### src/rtl/switch_frame_fetch_pkg.sv
// Shared definitions for the frame fetch block: descriptor layout, FSM encodings, skid entry format.
// Latency: n/a (definitions only).
// Backpressure: n/a.
package switch_frame_fetch_pkg;

   // Default width of the frame length field, in bytes
   localparam int DEFAULT_LEN_W = 11;

   // Descriptor layout: [19:16] tag, [15:12] one-hot source port, [11] reserved, [10:0] length
   localparam int DESC_W       = 20;
   localparam int DESC_TAG_LSB = 16;
   localparam int DESC_SRC_LSB = 12;
   localparam int DESC_LEN_LSB = 0;
   localparam int DESC_LEN_W   = 11;
   localparam int TAG_W        = 4;
   localparam int SRC_W        = 4;

   // Frame byte and skid entry {sof, eof, data}
   localparam int BYTE_W     = 8;
   localparam int SKID_ENT_W = BYTE_W + 2;

   // One-hot fetch FSM states
   typedef enum logic [3:0] {
      ST_IDLE  = 4'b0001,
      ST_LATCH = 4'b0010,
      ST_DATA  = 4'b0100,
      ST_DRAIN = 4'b1000
   } fetch_state_t;

   typedef struct packed {
      logic              sof;
      logic              eof;
      logic [BYTE_W-1:0] dat;
   } skid_ent_t;

endpackage

### src/rtl/switch_frame_fetch_skid_buf.sv
// Small skid buffer of {sof, eof, data} entries; entry 0 is always the registered head.
// Latency: a pushed entry is visible at the head one cycle later when the buffer was empty.
// Backpressure: caller must never push into a full buffer (occupancy is tracked upstream).
module frame_skid_buf
   import switch_frame_fetch_pkg::*;
#(
   parameter int DEPTH = 2
) (
   input  logic                         clk_sys,
   input  logic                         rstn_sys,
   input  logic                         i_push,
   input  logic [SKID_ENT_W-1:0]        i_dat,
   input  logic                         i_pop,
   output logic [SKID_ENT_W-1:0]        o_head,
   output logic                         o_vld,
   output logic [$clog2(DEPTH+1)-1:0]   o_count
);

   localparam int CNT_W = $clog2(DEPTH + 1);

   logic [SKID_ENT_W-1:0] r_ent   [DEPTH];
   logic [SKID_ENT_W-1:0] w_shift [DEPTH];
   logic [CNT_W-1:0]      r_cnt;
   logic [CNT_W-1:0]      w_wr_idx;
   logic                  w_pop;

   // Shifted view of the entries after a pop, and the slot a push lands in
   always_comb begin
      for (int i = 0; i < DEPTH; i++) begin
         w_shift[i] = '0;
      end
      for (int i = 0; i < DEPTH - 1; i++) begin
         w_shift[i] = r_ent[i + 1];
      end
      w_pop    = i_pop && (r_cnt != '0);
      w_wr_idx = r_cnt - CNT_W'(w_pop);
   end

   // Entries shift toward the head on pop; unused slots stay zero so an empty head reads 0
   always_ff @(posedge clk_sys or negedge rstn_sys) begin
      if (!rstn_sys) begin
         for (int i = 0; i < DEPTH; i++) begin
            r_ent[i] <= '0;
         end
         r_cnt <= '0;
      end else begin
         for (int i = 0; i < DEPTH; i++) begin
            if (i_push && (w_wr_idx == CNT_W'(i))) begin
               r_ent[i] <= i_dat;
            end else if (w_pop) begin
               r_ent[i] <= w_shift[i];
            end
         end
         r_cnt <= r_cnt + CNT_W'(i_push) - CNT_W'(w_pop);
      end
   end

   assign o_head  = r_ent[0];
   assign o_vld   = (r_cnt != '0);
   assign o_count = r_cnt;

endmodule

### src/rtl/switch_frame_fetch.sv
// Pops a descriptor, fetches len bytes from the byte FIFO and streams them with sof/eof framing.
// Latency: first frm_valid 4 cycles after ptr_sfifo_rd; 1 byte/cycle; len+5 cycles per frame.
// Backpressure: byte reads are throttled so skid occupancy plus in-flight reads never exceed SKID_DEPTH.
module switch_frame_fetch
   import switch_frame_fetch_pkg::*;
#(
   parameter int LEN_W      = DEFAULT_LEN_W,
   parameter int SKID_DEPTH = 2
) (
   input  logic                clk_sys,
   input  logic                rstn_sys,
   output logic                ptr_sfifo_rd,
   input  logic [DESC_W-1:0]   ptr_sfifo_dout,
   input  logic                ptr_sfifo_empty,
   output logic                sfifo_rd,
   input  logic [BYTE_W-1:0]   sfifo_dout,
   output logic                frm_valid,
   input  logic                frm_ready,
   output logic [BYTE_W-1:0]   frm_data,
   output logic                frm_sof,
   output logic                frm_eof,
   output logic [SRC_W-1:0]    frm_src,
   output logic [TAG_W-1:0]    frm_tag,
   output logic [LEN_W-1:0]    frm_len,
   output logic [15:0]         frame_cnt,
   output logic [15:0]         drop_cnt
);

   localparam int CNT_W = $clog2(SKID_DEPTH + 1);
   localparam int OCC_W = CNT_W + 1;

   fetch_state_t          r_state;
   logic                  r_arm;
   logic [LEN_W-1:0]      r_rd_cnt;
   logic [LEN_W-1:0]      r_len;
   logic [SRC_W-1:0]      r_src;
   logic [TAG_W-1:0]      r_tag;
   logic                  r_in_flight;
   logic                  r_if_sof;
   logic                  r_if_eof;
   logic                  r_done;
   logic [15:0]           r_frame_cnt;
   logic [15:0]           r_drop_cnt;

   logic [LEN_W-1:0]      w_desc_len;
   logic [SRC_W-1:0]      w_desc_src;
   logic [TAG_W-1:0]      w_desc_tag;
   logic                  w_accept;
   logic [OCC_W-1:0]      w_occ;
   logic                  w_issue;
   logic                  w_ptr_rd;
   skid_ent_t             w_push_ent;
   skid_ent_t             w_head;
   logic [SKID_ENT_W-1:0] w_head_raw;
   logic                  w_skid_vld;
   logic [CNT_W-1:0]      w_skid_cnt;

   assign w_desc_len = LEN_W'(ptr_sfifo_dout[DESC_LEN_LSB +: DESC_LEN_W]);
   assign w_desc_src = ptr_sfifo_dout[DESC_SRC_LSB +: SRC_W];
   assign w_desc_tag = ptr_sfifo_dout[DESC_TAG_LSB +: TAG_W];

   // Read issue: count what will occupy the skid once this cycle's transfer and returning read settle
   always_comb begin
      w_accept = w_skid_vld && frm_ready;
      w_occ    = OCC_W'(w_skid_cnt) + OCC_W'(r_in_flight) - OCC_W'(w_accept);
      w_issue  = (r_state == ST_DATA) && (r_rd_cnt < r_len) && (w_occ < OCC_W'(SKID_DEPTH));
      // r_arm keeps the pop low while reset is held even if the descriptor FIFO is not empty
      w_ptr_rd = r_arm && (r_state == ST_IDLE) && !ptr_sfifo_empty;
   end

   // Fetch FSM with its counters, latched descriptor fields and in-flight read tracking
   always_ff @(posedge clk_sys or negedge rstn_sys) begin
      if (!rstn_sys) begin
         r_state     <= ST_IDLE;
         r_arm       <= 1'b0;
         r_rd_cnt    <= '0;
         r_len       <= '0;
         r_src       <= '0;
         r_tag       <= '0;
         r_in_flight <= 1'b0;
         r_if_sof    <= 1'b0;
         r_if_eof    <= 1'b0;
         r_done      <= 1'b0;
         r_frame_cnt <= '0;
         r_drop_cnt  <= '0;
      end else begin
         r_arm       <= 1'b1;
         // Framing flags travel with the read so the returning byte is tagged without a second counter
         r_in_flight <= w_issue;
         r_if_sof    <= w_issue && (r_rd_cnt == '0);
         r_if_eof    <= w_issue && (r_rd_cnt == (r_len - LEN_W'(1)));
         case (r_state)
            ST_IDLE: begin
               if (w_ptr_rd) begin
                  r_state <= ST_LATCH;
               end
            end
            ST_LATCH: begin
               r_len    <= w_desc_len;
               r_src    <= w_desc_src;
               r_tag    <= w_desc_tag;
               r_rd_cnt <= '0;
               if (w_desc_len == '0) begin
                  r_drop_cnt <= r_drop_cnt + 16'd1;
                  r_state    <= ST_IDLE;
               end else begin
                  r_state <= ST_DATA;
               end
            end
            ST_DATA: begin
               if (w_issue) begin
                  r_rd_cnt <= r_rd_cnt + LEN_W'(1);
                  if (r_rd_cnt == (r_len - LEN_W'(1))) begin
                     r_state <= ST_DRAIN;
                  end
               end
            end
            ST_DRAIN: begin
               // The cycle after the eof transfer closes the frame and hands back to IDLE
               if (r_done) begin
                  r_done      <= 1'b0;
                  r_frame_cnt <= r_frame_cnt + 16'd1;
                  r_state     <= ST_IDLE;
               end else if (w_accept && w_head.eof) begin
                  r_done <= 1'b1;
               end
            end
            default: begin
               r_state <= ST_IDLE;
            end
         endcase
      end
   end

   assign w_push_ent = '{sof: r_if_sof, eof: r_if_eof, dat: sfifo_dout};
   assign w_head     = w_head_raw;

   frame_skid_buf #(
      .DEPTH (SKID_DEPTH)
   ) u_skid (
      .clk_sys  (clk_sys),
      .rstn_sys (rstn_sys),
      .i_push   (r_in_flight),
      .i_dat    (w_push_ent),
      .i_pop    (w_accept),
      .o_head   (w_head_raw),
      .o_vld    (w_skid_vld),
      .o_count  (w_skid_cnt)
   );

   assign ptr_sfifo_rd = w_ptr_rd;
   assign sfifo_rd     = w_issue;
   assign frm_valid    = w_skid_vld;
   assign frm_data     = w_head.dat;
   assign frm_sof      = w_head.sof;
   assign frm_eof      = w_head.eof;
   assign frm_src      = r_src;
   assign frm_tag      = r_tag;
   assign frm_len      = r_len;
   assign frame_cnt    = r_frame_cnt;
   assign drop_cnt     = r_drop_cnt;

endmodule

### config.mk
export PLATFORM = asap7
export DESIGN_NAME = switch_frame_fetch
export DESIGN_NICKNAME = d
export VERILOG_FILES = /design/src/rtl/switch_frame_fetch_pkg.sv /design/src/rtl/switch_frame_fetch_skid_buf.sv /design/src/rtl/switch_frame_fetch.sv
export SDC_FILE = /design/constraint.sdc
export NUM_CORES = 1
export LEC_CHECK = 0
export ABC_AREA = 0
export BUFFER_PORTS_ARGS = -buffer_cell BUFx2_ASAP7_75t_R
export CAP_MARGIN = 30
export CELL_PAD_IN_SITES_DETAIL_PLACEMENT = 1
export CELL_PAD_IN_SITES_GLOBAL_PLACEMENT = 2
export CORE_ASPECT_RATIO = 0.7
export CORE_UTILIZATION = 35
export CORNER = TC
export DETAILED_ROUTE_END_ITERATION = 7
export HOLD_SLACK_MARGIN = 8.0
export PLACE_DENSITY = 0.81
export SLEW_MARGIN = 25
export SYNTH_ARGS = -nofsm -noshare
export SYNTH_HDL_FRONTEND = slang
export SYNTH_SLANG_ARGS = --single-unit
### constraint.sdc
# times in ps, capacitances in fF
create_clock -name clk_sys -period 345 [get_ports clk_sys]
set_input_delay 17.25 -clock clk_sys [delete_from_list [all_inputs] [get_ports clk_sys]]
set_output_delay 17.25 -clock clk_sys [all_outputs]
set_load 2 [all_outputs]
After elaboration in Yosys (flattened, before gate mapping)
Cells that the tools add are included.
{"block": "word_totals", "memories": 0, "rom_bits": 0, "inputBits": 32, "ramBits": 0, "out_inout_bits": 64, "latch_bits": 0, "elab_cells": 73, "reg_bits": 93}
{"block": "classes", "shift": 0, "n_eq_ne": 10, "n_mux": 14, "reduce_logical": 23, "magnitude_cmp": 2, "div_mod_pow": 0, "n_addsub": 9, "mul": 0, "bitwise": 0}
{"cell": "$mux 10", "n": 4}
{"cell": "$add 16x1->16 const B", "n": 2}
{"cell": "$logic_not 11->1", "n": 2}
{"cell": "$pmux 11 s2", "n": 1}
{"cell": "$mux 4", "n": 4}
{"cell": "$pmux 4 s4", "n": 1}
{"cell": "$add 11x1->11 const B", "n": 1}
{"cell": "$eq 11x11->1", "n": 1}
{"cell": "$logic_and 1x1->1", "n": 11}
{"cell": "$lt 11x11->1", "n": 1}
{"cell": "$mux 11", "n": 1}
{"cell": "$sub 11x1->11 const B", "n": 1}
{"cell": "$reduce_bool 2->1", "n": 4}
{"cell": "$ne 2x2->1 const B", "n": 3}
{"cell": "$reduce_and 2->1", "n": 3}
{"cell": "$eq 4x1->1 const B", "n": 1}
{"cell": "$eq 4x2->1 const B", "n": 1}
{"cell": "$eq 4x3->1 const B", "n": 1}
{"cell": "$eq 4x4->1 const B", "n": 1}
{"cell": "$reduce_and 4->1", "n": 1}
{"cell": "$sub 2x1->2", "n": 2}
{"cell": "$add 2x1->3", "n": 1}
{"cell": "$lt 3x2->1 const B", "n": 1}
{"cell": "$mux 3", "n": 1}
{"cell": "other kinds (7)", "n": 8}

Longest topological paths before layout
Gate-level depths: netlist of the first run.
{"block": "depth", "depth_word": 7, "ltp_mapped": 9, "mapped_depth_nobuf": 8}

Cells and area by module
Synthesis of the first run repeated with hierarchy kept, for this count alone.
{"block": "hier_totals", "hier_cells": 513, "hier_area_um2": 73.687}
{"mod": "switch_frame_fetch", "instances": 1, "seq_area_each_um2": 26.915, "cells_each": 394, "area_each_um2": 56.250}
{"mod": "frame_skid_buf", "instances": 1, "seq_area_each_um2": 8.340, "cells_each": 119, "area_each_um2": 17.438}

Least setup slack after synthesis of the first run
OpenSTA, ideal clock, no wires.
{"block": "synth_timing", "path_type": "reg-to-reg", "from": "register r_state[0]", "to": "register r_frame_cnt[15], in the netlist frame_cnt[15]", "path_buffers": 0, "slack_ps": -25.5, "path_stages_with_launch": 8, "setup_ps": 26.2, "t_arrival_ps": 344.3, "required_time_ps": 318.8, "synth_period_minus_slack_ps": 370.5, "cell_sequence": "DFFASRHQNx1 INVx1 OR5x1 OR4x1 OR3x1 OR5x1 OR3x1 XNOR2x1"}
{"block": "synth_between", "elab_chain_cells": 2}
{"element": "start, declared", "line": "switch_frame_fetch.sv:32", "text": "fetch_state_t r_state;"}
{"element": "start signal, assigned", "line": "switch_frame_fetch.sv:74", "text": "r_state <= ST_IDLE;"}
{"element": "start signal, assigned", "line": "switch_frame_fetch.sv:95", "text": "r_state <= ST_LATCH;"}
{"element": "start signal, assigned", "line": "switch_frame_fetch.sv:105", "text": "r_state <= ST_IDLE;"}
{"element": "$eq 4x4->1", "line": "switch_frame_fetch.sv:92", "text": "case (r_state)"}
{"element": "$reduce_and 2->1 (no line)"}
{"element": "end signal, assigned", "line": "switch_frame_fetch.sv:122", "text": "r_frame_cnt <= r_frame_cnt + 16'd1;"}
{"element": "end, declared", "line": "switch_frame_fetch.sv:42", "text": "logic [15:0] r_frame_cnt;"}
Every way passes these cells.
A chain may end at the register's enable or synchronous reset.

Worst setup path in the final report of the first run
{"block": "layout_timing", "from": "register r_state[3]", "to": "register r_frame_cnt[13], in the netlist frame_cnt[13]"}
Same word-level chain as after synthesis.

==> results of run 1 <==
[what timing repair did]
action / in CTS / in global routing
resized for setup: 1 / 3
hold endpoints to repair: 78 / 0
setup buffers: 7 / 3
endpoints found under the setup margin: 1 / 10
pin swaps: 6 / 11
hold buffers: 79 / 0
[cell type report]
class / count / area (um^2)
Clock buffer: 13 / 1.545
Tie cell: 94 / 4.112
Multi-Input combinational cell: 302 / 33.24
Tap cell: 88 / 2.566
Clock inverter: 3 / 0.3208
Sequential cell: 93 / 35.25
Inverter: 86 / 3.791
Fill cell: 1399 / 107.2
Timing Repair Buffer: 232 / 17.86
[power breakdown]
group | internal (W) | switching [W] | leakage (nW) | total, W
clock | 0.0000871 | 0.000111 | 2.34 | 0.000198
combinational | 0.000291 | 0.000258 | 63.1 | 0.000550
sequential | 0.000338 | 0.0000498 | 14.6 | 0.000388
[flip-flops by register name, summed over array words and instances (netlist names)]
name and flops:
drop_cnt 16, frame_cnt 16, frm_len 11, frm_src 4, frm_tag 4, r_arm 1, r_done 1, r_if_eof 1
r_if_sof 1, r_in_flight 1, r_rd_cnt 11, r_state 4, u_skid.o_count 2, u_skid.o_head 10, u_skid.r_ent 10
[final timing paths]
check,endpoint,slack (ps),cells past startpoint
setup reg to reg,frame_cnt[13],3,7
setup / recovery,frame_cnt[13],3,7
hold reg to reg,u_skid.r_ent[8],51,1
min in group asynchronous,r_state[0],11,5
max in group asynchronous,frm_len[8],244,5
hold / removal,r_state[0],11,4
[cells by family after synthesis]
family,synth area share (%)
flops,47.61
other cells,0.05907
xor+xnor,9.155
buf+inv,7.659
simple gates,18.78
fa+ha+maj,0.1772
compound gates,16.56
[per-stage QoR]
stage,hold WS (ps),power (W),cells,setup slack (ps)
after floorplan,-9.418,0.0007701,601,-25.30
after global placement,41.35,0.0009002,807,11.76
after detailed placement,41.49,0.0009081,807,2.724
after CTS,8.383,0.001139,908,0.01560
after global routing,9.121,0.001184,911,-9.306
final,11.17,0.001135,911,3.444
[cells in the final DEF (no fill, tap or decap), types with 16 or more instances in the layout]
cell type	netlist	layout
AND2x2	32	32
AND3x1	19	19
AO21x1	45	45
BUFx2	26	172
BUFx3	0	60
DFFASRHQNx1	93	93
INVx1	85	85
NOR2x1	16	16
OA21x2	21	21
OAI21x1	20	20
OR3x1	21	20
TIEHIx1	1	94
XNOR2x2	33	33
[routing by layer]
metal	up-vias	GRT usage (%)	wire length (um)	share of wire [%]
M5	0	1.781	46	2.6
M1	2194	-	-	-
M4	58	2.740	156	8.9
M3	278	15.63	812	47
M6	0	0	0	0
M7	-	0	0	0
M2	3219	18.42	728	42
[worst max-delay path, delay by kind of cell, from the launching register on]
family                    cells  cell delay [ps]
and+or+nand+nor               4              180
xor gates and xnor gates      1               28
DFF                           1               67
buffers and inverters         2               52
[Yosys cell counts (2+ instances only)]
master and n:
XOR2x2 6, DFFASRHQNx1 93, OR4x1 12, AND3x1 19
OR5x1 7, AND5x1 4, XNOR2x2 33, AO21x1 45
NAND3x1 2, AO221x1 2, AOI21x1 2, AND2x2 32
INVx1 85, OR3x1 21, NAND2x1 15, AND4x1 11
NOR2x1 16, OA211x2 2, OAI21x1 20, OR2x2 9
XNOR2x1 3, BUFx2 26, OA21x2 21, AOI211x1 11
AOI22x1 2
==> metrics.cfg, run 1 <==
[run_status]
status=finished, final reports clean

[critical_path]
max_stage_delay_ps=67
reg2reg_from=r_state[3]
slowest_stage=DFFASRHQNx1
startpoint=r_state[3]
crit_fanout=3
path_cells=BUFx3 -> OR5x1 -> OR4x1 -> OR3x1 -> OR5x1 -> BUFx3 -> XNOR2x2
startpoint_type=flop
arrival_ps=394
cp_data_required_time_ps=397
crit_type=flop to flop
end_kind=flop

[worst_hold_path]
min_from=ptr_sfifo_empty
hold_class=input pin to flop

[floorplan]
start_util_pct=35.96
die_h_um=14.17
die_area_um2=274.7
dieWidth_um=19.39
io_pins=96
coreArea_um2=205.9
row_count=44

[timing]
fin_crit_ps=341.6
finalSetupViolCount=0
report.final.hold_viol_count=0
rsz0062_at_grt=yes
clock.fmax_mhz=2928
worst_pin_slew_ps=196.1
max_slew_margin_pct=38.70
fin_setup_tns_ps=0
worst_clock_skew_ps=4.925
fin_crit_sh_pct=99.00
slew_violations=0

[placed_design]
place.gp.congestion=0.5490
placed_area_um2=90.06
io_buffer_count=94
dp_hpwl_mm=1.248

[synthesis]
syn_avg_cell_area_um2=0.1458
yosysWarnings=1
synth_area_leader_cell=DFFASRHQNx1
synth_cells=508
synth_top_area_share_pct=47.61
ys.flop_type=DFFASRHQNx1
async_reset_ff_share_pct=100.0
synth_seq_area_share_pct=47.61
ys_seq_elements=93
netlist_top_cells_area=DFFASRHQNx1 (48%), XNOR2x2 (7.1%), AO21x1 (5.3%), INVx1 (5.0%), AND2x2 (3.8%)
synth_cell_types=34
netlist_area_um2=74.05

[cells_and_area]
synthToLayoutAreaGrowth_pct=33.27
fin_area_um2=98.69
fin_util_pct=47.93
final_nets=850
diodes=0
drive_gt1_share_pct=43.50

[clocking]
cts_root_buf=BUFx4
cts_buffers=9
h-tree-depth=3
clockBufferDepth=2
cts_tree=built
cts.reportedPaths.clkPinSlew_ps=28
clkSinkCount=93
clkLatencyLatePin_ps=67

[flow_run]
max_cap_violations=0

[power]
ir_drop_v=0.003365
p_leak_nw=80.05
powerDensity_nw_per_um2=11510

[route]
drtIter0Drc=115
routedWlPerCell_um=1.914
route.detailed.drc=0
first_pass_iters=4
drt-total-wl_mm=1.744
vias=5749
ant_nets=0
drt-vias-per-instance=6.311

[grt]
track_usage_pct=7.922
grt-ovfl-total=0
grt_max_degree=40
grt_pass1_vias=5650
grt_pass1_wl_mm=2.794

No activity file was read; power rests on OpenSTA's default activity.
==> run 2: changes to the inputs <==
--- a/config.mk
+++ b/config.mk
@@ -15,6 +15,7 @@
 export CORNER = TC
 export DETAILED_ROUTE_END_ITERATION = 7
 export HOLD_SLACK_MARGIN = 8.0
+export MAX_ROUTING_LAYER = M5
 export PLACE_DENSITY = 0.81
 export SLEW_MARGIN = 25
 export SYNTH_ARGS = -nofsm -noshare
==> metrics.cfg, run 2 (synthesis results as in run 1) <==
[critical_path]
path_cells=BUFx3 -> OR5x1 -> OR4x1 -> OR3x1 -> OR5x1 -> OR3x1 -> XNOR2x1
slowest_stage=DFFASRHQNx1
end_kind=flop
cp_data_required_time_ps=394  ; -4 ps
crit_fanout=3  ; unchanged
arrival_ps=390  ; -4 ps
startpoint_type=flop
max_stage_delay_ps=66  ; about the same
crit_type=flop to flop

[grt]
track_usage_pct=10.31  ; +2.4 points
grt_pass1_vias=5676  ; +0.46%
grt-ovfl-total=0  ; unchanged
grt_pass1_wl_mm=2.779  ; -0.54%
grt_max_degree=40  ; unchanged

[route]
vias=5730  ; -0.33%
ant_nets=0  ; unchanged
drt-vias-per-instance=6.290  ; -0.33%
first_pass_iters=4  ; unchanged
route.layer.m2.wl_um=747  ; +2.6%
drt-total-wl_mm=1.745  ; about the same
routedWlPerCell_um=1.915  ; about the same
drtIter0Drc=109  ; -5.2%
wl_m3_um=824  ; +1.5%
wl_m4_um=126  ; -19%
route.detailed.drc=0  ; unchanged

[cells_and_area]
mostFrequentLayoutCells=BUFx2 (172), TIEHIx1 (94), DFFASRHQNx1 (93)
diodes=0  ; unchanged
finalNonFillerCells=911  ; unchanged
drive_gt1_share_pct=43.50  ; unchanged
fin_area_um2=98.49  ; -0.21%
mostFrequentLayoutCell=BUFx2
synthToLayoutAreaGrowth_pct=33.00
final_nets=852  ; +0.24%

[power]
ir_drop_v=0.002415  ; -28%
p_leak_nw=79.90  ; -0.19%
powerDensity_nw_per_um2=11270  ; -2.0%

[floorplan]
row_count=44  ; unchanged
die_h_um=14.17  ; unchanged
io_pins=96  ; unchanged
die_area_um2=274.7  ; unchanged
start_util_pct=35.96  ; unchanged
dieWidth_um=19.39  ; unchanged
coreArea_um2=205.9  ; unchanged

[run_status]
status=finished, final reports clean

[clocking]
cts_root_buf=BUFx4
clkSinkCount=93  ; unchanged
cts_buffers=9  ; unchanged
clkLatencyLatePin_ps=67  ; about the same
cts.reportedPaths.clkPinSlew_ps=28  ; about the same
h-tree-depth=3  ; unchanged
clockBufferDepth=2  ; unchanged
cts_tree=built

[placed_design]
dp_hpwl_mm=1.255  ; +0.58%
io_buffer_count=94  ; unchanged
dp_cells=806  ; -0.12%
placed_area_um2=89.97  ; about the same
place.gp.congestion=0.6022  ; +9.7%

[flow_run]
max_cap_violations=0  ; unchanged

[timing]
clock.fmax_mhz=2929  ; about the same
fin_crit_ps=341.4  ; -0.1785 ps
fin_crit_sh_pct=98.95  ; about the same
report.final.hold_viol_count=0  ; unchanged
max_slew_margin_pct=40.66  ; +2.0 points
finalSetupViolCount=0  ; unchanged
rsz0062_at_grt=yes
worst_pin_slew_ps=189.9  ; -6.248 ps
slew_violations=0  ; unchanged
worst_clock_skew_ps=5.256  ; +0.3311 ps

[worst_hold_path]
hold_class=input pin to async pin

[run 2: timing repair]
| item | 4_1_cts | 5_1_grt |
|---|---|---|
| hold buffers | 79 | 0 |
| gates cloned | 0 | 0 |
| resized for setup | 2 | 2 |
| hold endpoints to repair | 78 | 0 |
| pin swaps | 8 | 16 |
| setup endpoints to repair | 1 | 8 |
| setup buffers | 9 | 4 |
[run 2: critical path, delay by kind of cell, from the launching register on]
family	cells	cell delay (ps)
buffers and inverters	1	28
AND/OR/NAND/NOR	5	214
flip-flops	1	66
XOR/XNOR	1	14
[run 2: path summary, 6_finish.rpt]
| check | slack (ps) | startpoint | to | cells past startpoint |
|---|---|---|---|---|
| min | 12 | rstn_sys | r_state[0] | 5 |
| min in group clk_sys | 16 | ptr_sfifo_dout[12] | frm_src[0] | 5 |
| max reg2reg | 4 | r_state[3] | frame_cnt[15] | 7 |
| max in group asynchronous | 244 | rstn_sys | frm_len[8] | 5 |
| min reg2reg | 52 | r_if_sof | u_skid.r_ent[9] | 1 |
| max | 4 | r_state[3] | frame_cnt[15] | 7 |
[run 2: per-stage QoR]
step                      setup slack (ps)  util (%)  total power, W  TNS [ps]  hold slack [ps]
final                                3.622     47.83        0.001110         0            12.18
after detailed placement             7.192     43.69       0.0009078         0            40.98
after CTS                           -1.071     47.56        0.001112    -1.071            12.33
after global placement               11.56     43.69       0.0009000         0            42.32
after floorplan                     -25.30         -       0.0007701    -49.66           -9.418
after global routing                -7.541     47.83        0.001159    -18.87            10.20
[run 2: cell type report]
class | instances | area [um^2]
flip-flops and latches | 93 | 35.25
multi-input cells | 302 | 33.29
tie cells | 94 | 4.112
inverters | 86 | 3.791
clock buffers | 11 | 1.166
well taps | 88 | 2.566
fillers | 1428 | 107.4
repair buffers | 234 | 18.04
clock inverters | 3 | 0.2770
[run 2: where the power goes]
part / switching [W] / internal [W] / total (W)
Clock: 0.000107 / 0.0000646 / 0.000171
Sequential: 0.0000503 / 0.000338 / 0.000389
Combinational: 0.000258 / 0.000292 / 0.000551
[run 2: routing by layer]
metal  global-route usage, %  part of all wire, %  up-vias
M7                         -                    0        -
M6                         -                    0        0
M5                     2.011                  2.7        0
M4                     2.655                  7.2       61
M3                     15.58                   47      245
M2                     18.38                   43     3228
M1                         -                    -     2196
